### src/rtl/qoi_pixel_decoder_if.sv
// Byte-stream input and RGBA pixel output handshakes of the QOI pixel decoder.
// The decoder takes the slave side; the source/sink environment takes the master side.
interface qoi_pixel_decoder_if;
    logic [7:0]  in_data;
    logic        in_valid;
    logic        in_ready;
    logic [31:0] pix_data;
    logic        pix_valid;
    logic        pix_ready;

    modport master (
        output in_data, in_valid, pix_ready,
        input  in_ready, pix_data, pix_valid
    );

    modport slave (
        input  in_data, in_valid, pix_ready,
        output in_ready, pix_data, pix_valid
    );
endinterface

### src/rtl/qoi_pixel_decoder.sv
// Streaming QOI chunk decoder: turns the header-stripped chunk byte stream of one
// image into raster-order RGBA pixels, then consumes and checks the 8-byte end marker.
module qoi_pixel_decoder #(
    parameter int CNT_W = 32
) (
    input  logic                 clk,
    input  logic                 rst,
    input  logic                 start,
    input  logic [CNT_W-1:0]     frame_pixels,
    qoi_pixel_decoder_if.slave   bus,
    output logic                 busy,
    output logic                 done,
    output logic                 err
);

    typedef enum logic [2:0] {
        S_IDLE, S_OP, S_ARG, S_EMIT, S_TRAIL, S_DONE
    } state_t;

    state_t           r_state, w_next;
    logic [31:0]      r_prev, r_pix;
    logic [31:0]      r_index [0:63];
    logic [CNT_W-1:0] r_cnt, r_frame;
    logic [6:0]       r_run;
    logic [7:0]       r_op, r_arg0, r_arg1, r_arg2;
    logic [1:0]       r_argIdx;
    logic [2:0]       r_trailIdx;
    logic             r_err;

    logic             w_inXfer, w_pixXfer, w_init, w_argLast, w_complete;
    logic             w_isRgb, w_isRgba;
    logic [31:0]      w_newPix, w_diffPix, w_lumaPix, w_rgbPix, w_rgbaPix;
    logic [6:0]       w_newRun;
    logic [7:0]       w_dg, w_dr, w_db;
    logic [5:0]       w_hash;
    logic [CNT_W-1:0] w_cntInc;

    assign bus.in_ready  = (r_state == S_OP) || (r_state == S_ARG) || (r_state == S_TRAIL);
    assign bus.pix_valid = (r_state == S_EMIT);
    assign bus.pix_data  = r_pix;
    assign busy          = (r_state != S_IDLE);
    assign done          = (r_state == S_DONE);
    assign err           = r_err;

    assign w_inXfer  = bus.in_valid && bus.in_ready;
    assign w_pixXfer = bus.pix_valid && bus.pix_ready;
    assign w_init    = (r_state == S_IDLE) && start;
    assign w_cntInc  = r_cnt + CNT_W'(1);
    assign w_isRgb   = (bus.in_data == 8'hFE);
    assign w_isRgba  = (bus.in_data == 8'hFF);
    assign w_argLast = (r_op == 8'hFE) ? (r_argIdx == 2'd2) :
                       (r_op == 8'hFF) ? (r_argIdx == 2'd3) : (r_argIdx == 2'd0);

    // Candidate pixels for every op form; all channel math wraps mod 256.
    assign w_diffPix = {r_prev[31:24] + {6'b0, bus.in_data[5:4]} - 8'd2,
                        r_prev[23:16] + {6'b0, bus.in_data[3:2]} - 8'd2,
                        r_prev[15:8]  + {6'b0, bus.in_data[1:0]} - 8'd2,
                        r_prev[7:0]};
    assign w_dg      = {2'b00, r_op[5:0]} - 8'd32;
    assign w_dr      = w_dg + {4'b0, bus.in_data[7:4]} - 8'd8;
    assign w_db      = w_dg + {4'b0, bus.in_data[3:0]} - 8'd8;
    assign w_lumaPix = {r_prev[31:24] + w_dr, r_prev[23:16] + w_dg,
                        r_prev[15:8] + w_db, r_prev[7:0]};
    assign w_rgbPix  = {r_arg0, r_arg1, bus.in_data, r_prev[7:0]};
    assign w_rgbaPix = {r_arg0, r_arg1, r_arg2, bus.in_data};

    // Reducing each channel mod 64 before multiplying gives the same mod-64 hash.
    assign w_hash = 6'(w_newPix[31:24]) * 6'd3 + 6'(w_newPix[23:16]) * 6'd5 +
                    6'(w_newPix[15:8]) * 6'd7 + 6'(w_newPix[7:0]) * 6'd11;

    always_ff @(posedge clk) begin
        if (rst) r_state <= S_IDLE;
        else     r_state <= w_next;
    end

    always_comb begin
        w_next     = r_state;
        w_complete = 1'b0;
        w_newPix   = r_prev;
        w_newRun   = 7'd1;
        case (r_state)
            S_IDLE: if (start) w_next = S_OP;
            S_OP: if (w_inXfer) begin
                if (w_isRgb || w_isRgba || bus.in_data[7:6] == 2'b10) begin
                    w_next = S_ARG;
                end else begin
                    w_complete = 1'b1;
                    w_next     = S_EMIT;
                    case (bus.in_data[7:6])
                        2'b00:   w_newPix = r_index[bus.in_data[5:0]];
                        2'b01:   w_newPix = w_diffPix;
                        default: w_newRun = {1'b0, bus.in_data[5:0]} + 7'd1;
                    endcase
                end
            end
            S_ARG: if (w_inXfer && w_argLast) begin
                w_complete = 1'b1;
                w_next     = S_EMIT;
                if (r_op == 8'hFE)      w_newPix = w_rgbPix;
                else if (r_op == 8'hFF) w_newPix = w_rgbaPix;
                else                    w_newPix = w_lumaPix;
            end
            S_EMIT: if (w_pixXfer) begin
                if (w_cntInc == r_frame) w_next = S_TRAIL;
                else if (r_run == 7'd1)  w_next = S_OP;
            end
            S_TRAIL: if (w_inXfer && r_trailIdx == 3'd7) w_next = S_DONE;
            S_DONE:  w_next = S_IDLE;
            default: w_next = S_IDLE;
        endcase
    end

    always_ff @(posedge clk) begin
        if (rst || w_init) begin
            r_prev     <= 32'h0000_00FF;
            r_pix      <= '0;
            r_cnt      <= '0;
            r_frame    <= rst ? '0 : frame_pixels;
            r_run      <= '0;
            r_op       <= '0;
            r_arg0     <= '0;
            r_arg1     <= '0;
            r_arg2     <= '0;
            r_argIdx   <= '0;
            r_trailIdx <= '0;
            r_err      <= 1'b0;
            for (int k = 0; k < 64; k++) r_index[k] <= '0;
        end else begin
            if (w_inXfer && r_state == S_OP) begin
                r_op     <= bus.in_data;
                r_argIdx <= '0;
            end
            if (w_inXfer && r_state == S_ARG) begin
                case (r_argIdx)
                    2'd0:    r_arg0 <= bus.in_data;
                    2'd1:    r_arg1 <= bus.in_data;
                    default: r_arg2 <= bus.in_data;
                endcase
                r_argIdx <= r_argIdx + 2'd1;
            end
            if (w_complete) begin
                r_pix           <= w_newPix;
                r_prev          <= w_newPix;
                r_index[w_hash] <= w_newPix;
                r_run           <= w_newRun;
            end
            // Hitting the frame size with run left over truncates the run.
            if (r_state == S_EMIT && w_pixXfer) begin
                r_cnt <= w_cntInc;
                r_run <= r_run - 7'd1;
                if (w_cntInc == r_frame && r_run != 7'd1) r_err <= 1'b1;
            end
            if (r_state == S_TRAIL && w_inXfer) begin
                if (bus.in_data != ((r_trailIdx == 3'd7) ? 8'h01 : 8'h00)) r_err <= 1'b1;
                r_trailIdx <= r_trailIdx + 3'd1;
            end
        end
    end

endmodule

### src/flat_wrapper.sv
// flat-port wrapper written by rule: the top's interface ports become plain ports
module qoi_pixel_decoder_flat 
#(
    parameter int CNT_W = 32
)
  (clk, rst, start, frame_pixels, busy, done, err, bus_in_data, bus_in_valid, bus_pix_ready, bus_in_ready, bus_pix_data, bus_pix_valid);
  qoi_pixel_decoder_if bus_i ();
  input  logic clk;
  input  logic rst;
  input  logic start;
  input  logic [CNT_W-1:0] frame_pixels;
  output logic busy;
  output logic done;
  output logic err;
  input wire logic [$bits(bus_i.in_data)-1:0] bus_in_data;
  input wire logic [$bits(bus_i.in_valid)-1:0] bus_in_valid;
  input wire logic [$bits(bus_i.pix_ready)-1:0] bus_pix_ready;
  output wire logic [$bits(bus_i.in_ready)-1:0] bus_in_ready;
  output wire logic [$bits(bus_i.pix_data)-1:0] bus_pix_data;
  output wire logic [$bits(bus_i.pix_valid)-1:0] bus_pix_valid;
  assign bus_i.in_data = bus_in_data;
  assign bus_i.in_valid = bus_in_valid;
  assign bus_i.pix_ready = bus_pix_ready;
  assign bus_in_ready = bus_i.in_ready;
  assign bus_pix_data = bus_i.pix_data;
  assign bus_pix_valid = bus_i.pix_valid;
  qoi_pixel_decoder #(.CNT_W(CNT_W)) u_core (.clk(clk), .rst(rst), .start(start), .frame_pixels(frame_pixels), .bus(bus_i), .busy(busy), .done(done), .err(err));
endmodule
### config.mk
export PLATFORM = ihp-sg13g2
export DESIGN_NAME = qoi_pixel_decoder_flat
export DESIGN_NICKNAME = d
export VERILOG_FILES = /design/src/rtl/qoi_pixel_decoder_if.sv /design/src/rtl/qoi_pixel_decoder.sv /design/src/flat_wrapper.sv
export SDC_FILE = /design/constraint.sdc
export NUM_CORES = 2
export LEC_CHECK = 0
export BUFFER_PORTS_ARGS = -buffer_cell sg13g2_buf_2
export CAP_MARGIN = 0
export CELL_PAD_IN_SITES_DETAIL_PLACEMENT = 1
export CELL_PAD_IN_SITES_GLOBAL_PLACEMENT = 1
export CORE_ASPECT_RATIO = 1.75
export CORE_MARGIN = 20
export CORE_UTILIZATION = 35
export CTS_BUF_LIST = sg13g2_buf_16
export DETAILED_ROUTE_END_ITERATION = 8
export GPL_TIMING_DRIVEN = 0
export PLACE_DENSITY = 0.59
export SLEW_MARGIN = 15
export SYNTH_ARGS = -nofsm -noshare
export SYNTH_HDL_FRONTEND = slang
export SYNTH_SLANG_ARGS = --single-unit
### constraint.sdc
create_clock -name clk -period 5.2 [get_ports clk]
set_input_delay 0.52 -clock clk [delete_from_list [all_inputs] [get_ports clk]]
set_output_delay 0.52 -clock clk [all_outputs]
set_load 0.02 [all_outputs]
Word level (Yosys, flattened, before mapping)
Memory sizes are Yosys's and may differ from the RTL's.
Index checks and enable logic that the tools add are counted.
Word-level totals
  flip-flop bits (word level): 176
  RAM bits: 2048
  input bits: 45
  output and inout bits: 37
  logic and storage cells: 137
  memories: 1
Memories
  u_core.r_index: depth 64, bits a word 32, rd ports 1, clocked after memory_dff 0, wr ports 64, RTL line qoi_pixel_decoder.sv:22  | logic [31:0] r_index [0:63];
Operators by class
  add/sub/neg operators: 22
  $mul: 4
  equal/unequal tests: 25
  mux-type cells: 43
  bitwise logic cells: 1
  reductions and logical operators: 28
Operators by type and width (count)
  $mux 32: 6
  $pmux 32 s2: 2
  $mux 7: 6
  $add 32x1->32 const B: 1
  $eq 32x32->1: 1
  $eq 8x8->1 const B: 4
  $reduce_or 32->1: 1
  $add 8x2->8: 3
  $add 8x8->8: 3
  $sub 8x2->8 const B: 3
  $mux 3: 7
  $add 6x6->6: 3
  $mux 1: 17
  $add 8x4->8: 2
  $sub 8x4->8 const B: 2
  $pmux 3 s5: 1
  $mul 6x3->6 const B: 2
  $logic_and 1x1->1: 10
  $eq 3x3->1 const B: 3
  $ne 8x8->1: 1
  $add 6x1->7 const B: 1
  $eq 7x1->1 const B: 1
  $ne 7x1->1 const B: 1
  $sub 6x6->7 const B: 1
  24 further kinds: 41

Logic depth before layout (Yosys ltp)
  depth in word-level cells: 13
  mapped depth: 31
  mapped depth without buffers: 18

Worst setup path after synthesis
OpenSTA, ideal clock, no wires.
  path kind: input -> register
  from: input bus_in_data[0]
  to: memory u_core.r_index[48][10]
  arrival time: 4.040 ns
  data required time: 5.078 ns
  slack: 1.037 ns
  cell stages on the path: 28
  cell sequence: buf_8 buf_8 buf_8 buf_8 buf_8 buf_4 buf_8 buf_4 buf_4 buf_4 mux4_1 mux4_1 mux4_1 a221oi_1 o21ai_1 buf_2 xnor2_1 xnor2_1 xnor2_1 xnor2_1 xor2_1 xnor2_1 buf_8 buf_8 nor3_2 buf_2 buf_8 mux2_1
RTL lines
  start: declaration: RTL line flat_wrapper.sv:15  | input wire logic [$bits(bus_i.in_data)-1:0] bus_in_data;
  end: declaration: RTL line qoi_pixel_decoder.sv:22

==> reports/qor.yml <==
detailed_routing:
  metal3RoutedLength_mm: 341.1
  antenna_left: 0
  wl_mm: 1037
  wl_metal2_mm: 479.9
  num_vias: 102300
  first_iter_violations: 12670
  firstDrtPassIters: 5
  avgRoutedWirePerCell_um: 72.84
  wl_metal4_mm: 213.8
  top_layer: "Metal5"
  avgViaCountPerCell: 7.182
  drc_errors: 0
critical_path:
  slowest_delay_ns: 0.37
  cp_max_fo: 8
  crit_path_start_kind: "primary input"
  cpMostUsedCell: "buf_4"
  crit_arrival_ns: 6.23
  worstPathRequired_ns: 5.57
  criticalPathCategory: "primary input to flip-flop"
  endpoint_kind: "flip-flop"
  cp_slowest_cell: "a22oi_1"
synth:
  netlist_area_um2: 221300
  ys_ff_latch: 2200
  postSynthCellCount: 10160
  synthDistinctLibCells: 40
  synth_top_area_share_pct: 48.70
  syn_avg_cell_area_um2: 21.78
  yosysTopAreaCell: "dfrbpq_1"
  ys_warn_count: 1
  synth_area_leaders: "dfrbpq_1 49%, mux2_1 18%, mux4_1 9.2%, and2_1 8.7%, buf_1 2.2%"
  ys_seq_area_share_pct: 48.70
  ys.flop_type: "dfrbpq_1"
grt:
  grt_first_pass_wirelength_mm: 1278
  grt_pass1_vias: 95560
  grt_max_degree: 9
  grt_antenna_before_repair: 85
  grt_overflow: 0
  grt.total_usage_pct: 18.40
place:
  dp_cells: 13350
  hpwlAfterDp_mm: 855.3
  portBuffers: 71
  dp_slack_ns: -11.52
  place.gp.congestion: 0.5703
  placed_cell_area_um2: 244900
clock_tree:
  path_clk_slew_ns: 0.03
  cts_buffers: 348
  clk_path_buf_depth: 4
  htree_num_levels: 6
  clkLatencyLatePin_ns: 0.51
  cts_tree: "built"
  cts_root_buffer: "buf_16"
  cts_sinks: 2200
floorplanning:
  die_x_um: 641.1
  tap-cell-count: 0
  boundaryPins: 82
  die_area_um2: 700000
  die_y_mm: 1.092
  initial_core_util_pct: 35.20
  core_um2: 628700
  num_rows: 277
finish:
  areaGrowthSynthToFinish_pct: 27.69
  finalNonFillerCells: 14240
  design_area_um2: 282600
  nets: 14210
  final_layout_size_suffix_gt1_share_pct: 12.27
  fill_cells: 39350
timing:
  whs_ns: 0.3058
  drv_fanout: 5
  slew_viol_final: 0
  fmax_ghz: 0.1707
  fin_skew_ns: 0.03588
  hold_viol_final: 0
  setup_viol_count_final: 2048
  relSlewSlack_pct: 58.64
  finalCriticalPeriod_ns: 5.859
  rsz0062_at_grt: "true"
  period_share_pct: 112.7
  worstMarginPinSlew_ns: 1.037
  setup_slack_ns: -0.6589
run_status:
  status: "finished with violations"
  violations: "fanout limit, setup timing"
worst_hold_path:
  hold_class: "primary input to flip-flop"
run:
  max-cap-violations: 0
power:
  leakage_nw: 22800
  powerDensity_nw_per_um2: 178.8
  ir_worst_vdd_v: 0.01323
[Yosys cell counts, types with 63 or more instances]
library cell	number
a21oi_1	187
mux4_1	535
nand2b_1	87
xnor2_1	132
a22oi_1	63
and2_1	2129
o21ai_1	180
nand2_1	324
buf_4	137
nor3_1	100
nor2_1	251
xor2_1	64
mux2_1	2213
dfrbpq_1	2200
buf_2	139
buf_8	193
buf_1	685
nand3_1	107
buf_16	67
[layer usage]
layer | vias to the layer above | GRT usage, %
Metal2 | 51810 | 43.77
Metal5 | - | 0.03290
Metal3 | 6782 | 21.62
Metal1 | 43370 | -
Metal4 | 302 | 11.47
[cell families after synthesis]
kind of cell    count (synthesis)  share of synthesized area, %
compound gates                515                         2.341
xor+xnor                      196                         1.286
buf+inv                      1270                         7.270
flops                        2200                         48.70
mux                          2748                         27.35
other cells                     1                      0.003279
simple gates                 3232                         13.05
[worst paths after layout]
kind	end	startpoint	slack, ns	depth (start not counted)
min reg2reg	u_core.r_arg0[2]$_SDFFE_PP0P_	u_core.r_arg0[2]$_SDFFE_PP0P_	0.31	2
max reg2reg	u_core.r_index[20][22]$_SDFFCE_PN0P_	u_core.r_op[4]$_SDFFE_PP0P_	-0.17	35
max	u_core.r_index[20][22]$_SDFFCE_PN0P_	bus_in_data[1]	-0.66	37
min	u_core.r_frame[6]$_SDFFCE_PP0P_	frame_pixels[6]	0.31	3
[where the power goes]
part | total [mW] | switching [mW] | internal, mW
clock | 17.0 | 6.04 | 11.0
combinational | 10.2 | 5.90 | 4.30
sequential | 23.3 | 0.0909 | 23.2
total | 50.5 | 12.0 | 38.5
[state kept, by name (all words and copies together) (netlist names)]
signal / cells
u_core.r_frame: 32
u_core.r_state: 3
u_core.r_argIdx: 2
u_core.err: 1
u_core.r_index: 2048
u_core.r_run: 7
u_core.r_arg2: 8
u_core.bus.pix_data: 32
u_core.r_cnt: 32
u_core.r_trailIdx: 3
u_core.r_prev: 8
u_core.r_op: 8
u_core.r_arg1: 8
u_core.r_arg0: 8
[layout make-up]
class	count	area (um^2)	share of cell area, %
sequential	2200	107800	38.14
inverter	49	295.7	0.1047
timing repair buffer	1467	22650	8.015
buffer	1203	20170	7.138
clock buffer	393	17830	6.308
antenna	37	201.4	0.07127
tie	2200	15970	5.650
multi-input combinational	6691	97710	34.58
[cell usage in the layout (no fill, tap or decap), drive strengths merged]
master / instances
antennanp: 37
dlygate4sd3: 27
nor2: 254
nand2b: 87
nor2b: 41
nor3: 121
a21o: 36
nor4: 23
or3: 13
a22oi: 63
inv: 49
xor2: 64
or2: 32
dfrbpq: 2200
and2: 2129
a221oi: 48
mux4: 535
or4: 8
nand2: 326
tiehi: 2200
and3: 23
a21oi: 188
xnor2: 132
buf: 3036
nand3b: 31
o21ai: 180
mux2: 2213
nand3: 107
nand4: 29
and4: 8
[stage by stage]
stage | TNS, ns | util (%) | total power, mW
3_5_place_dp | - | 38.95 | 31.15
6_report | -1099.21 | 44.95 | 50.54
2_1_floorplan | 0 | - | 27.48
3_3_place_gp | -6080.24 | 37.84 | 30.02
4_1_cts | -827.00 | 44.12 | 49.67
5_1_grt | -491.49 | 44.92 | 51.21
[timing repair]
| action | 4_1_cts | 5_1_grt |
|---|---|---|
| resized for setup | 1424 | 333 |
| endpoints found under the hold margin | 26 | 0 |
| endpoints found under the setup margin | 2105 | 2056 |
| hold buffers | 27 | 0 |
| pin swaps | 60 | 80 |
| setup buffers | 305 | 164 |
[worst max-delay path, delay by kind of cell]
family | cells | cell delay [ns]
AOI/OAI and AO/OA | 7 | 1.15
xor gates and xnor gates | 3 | 0.45
buffers and inverters | 20 | 2.84
muxes | 2 | 0.39
and+or+nand+nor | 5 | 0.78
Power figures use the tool's default switching activity.
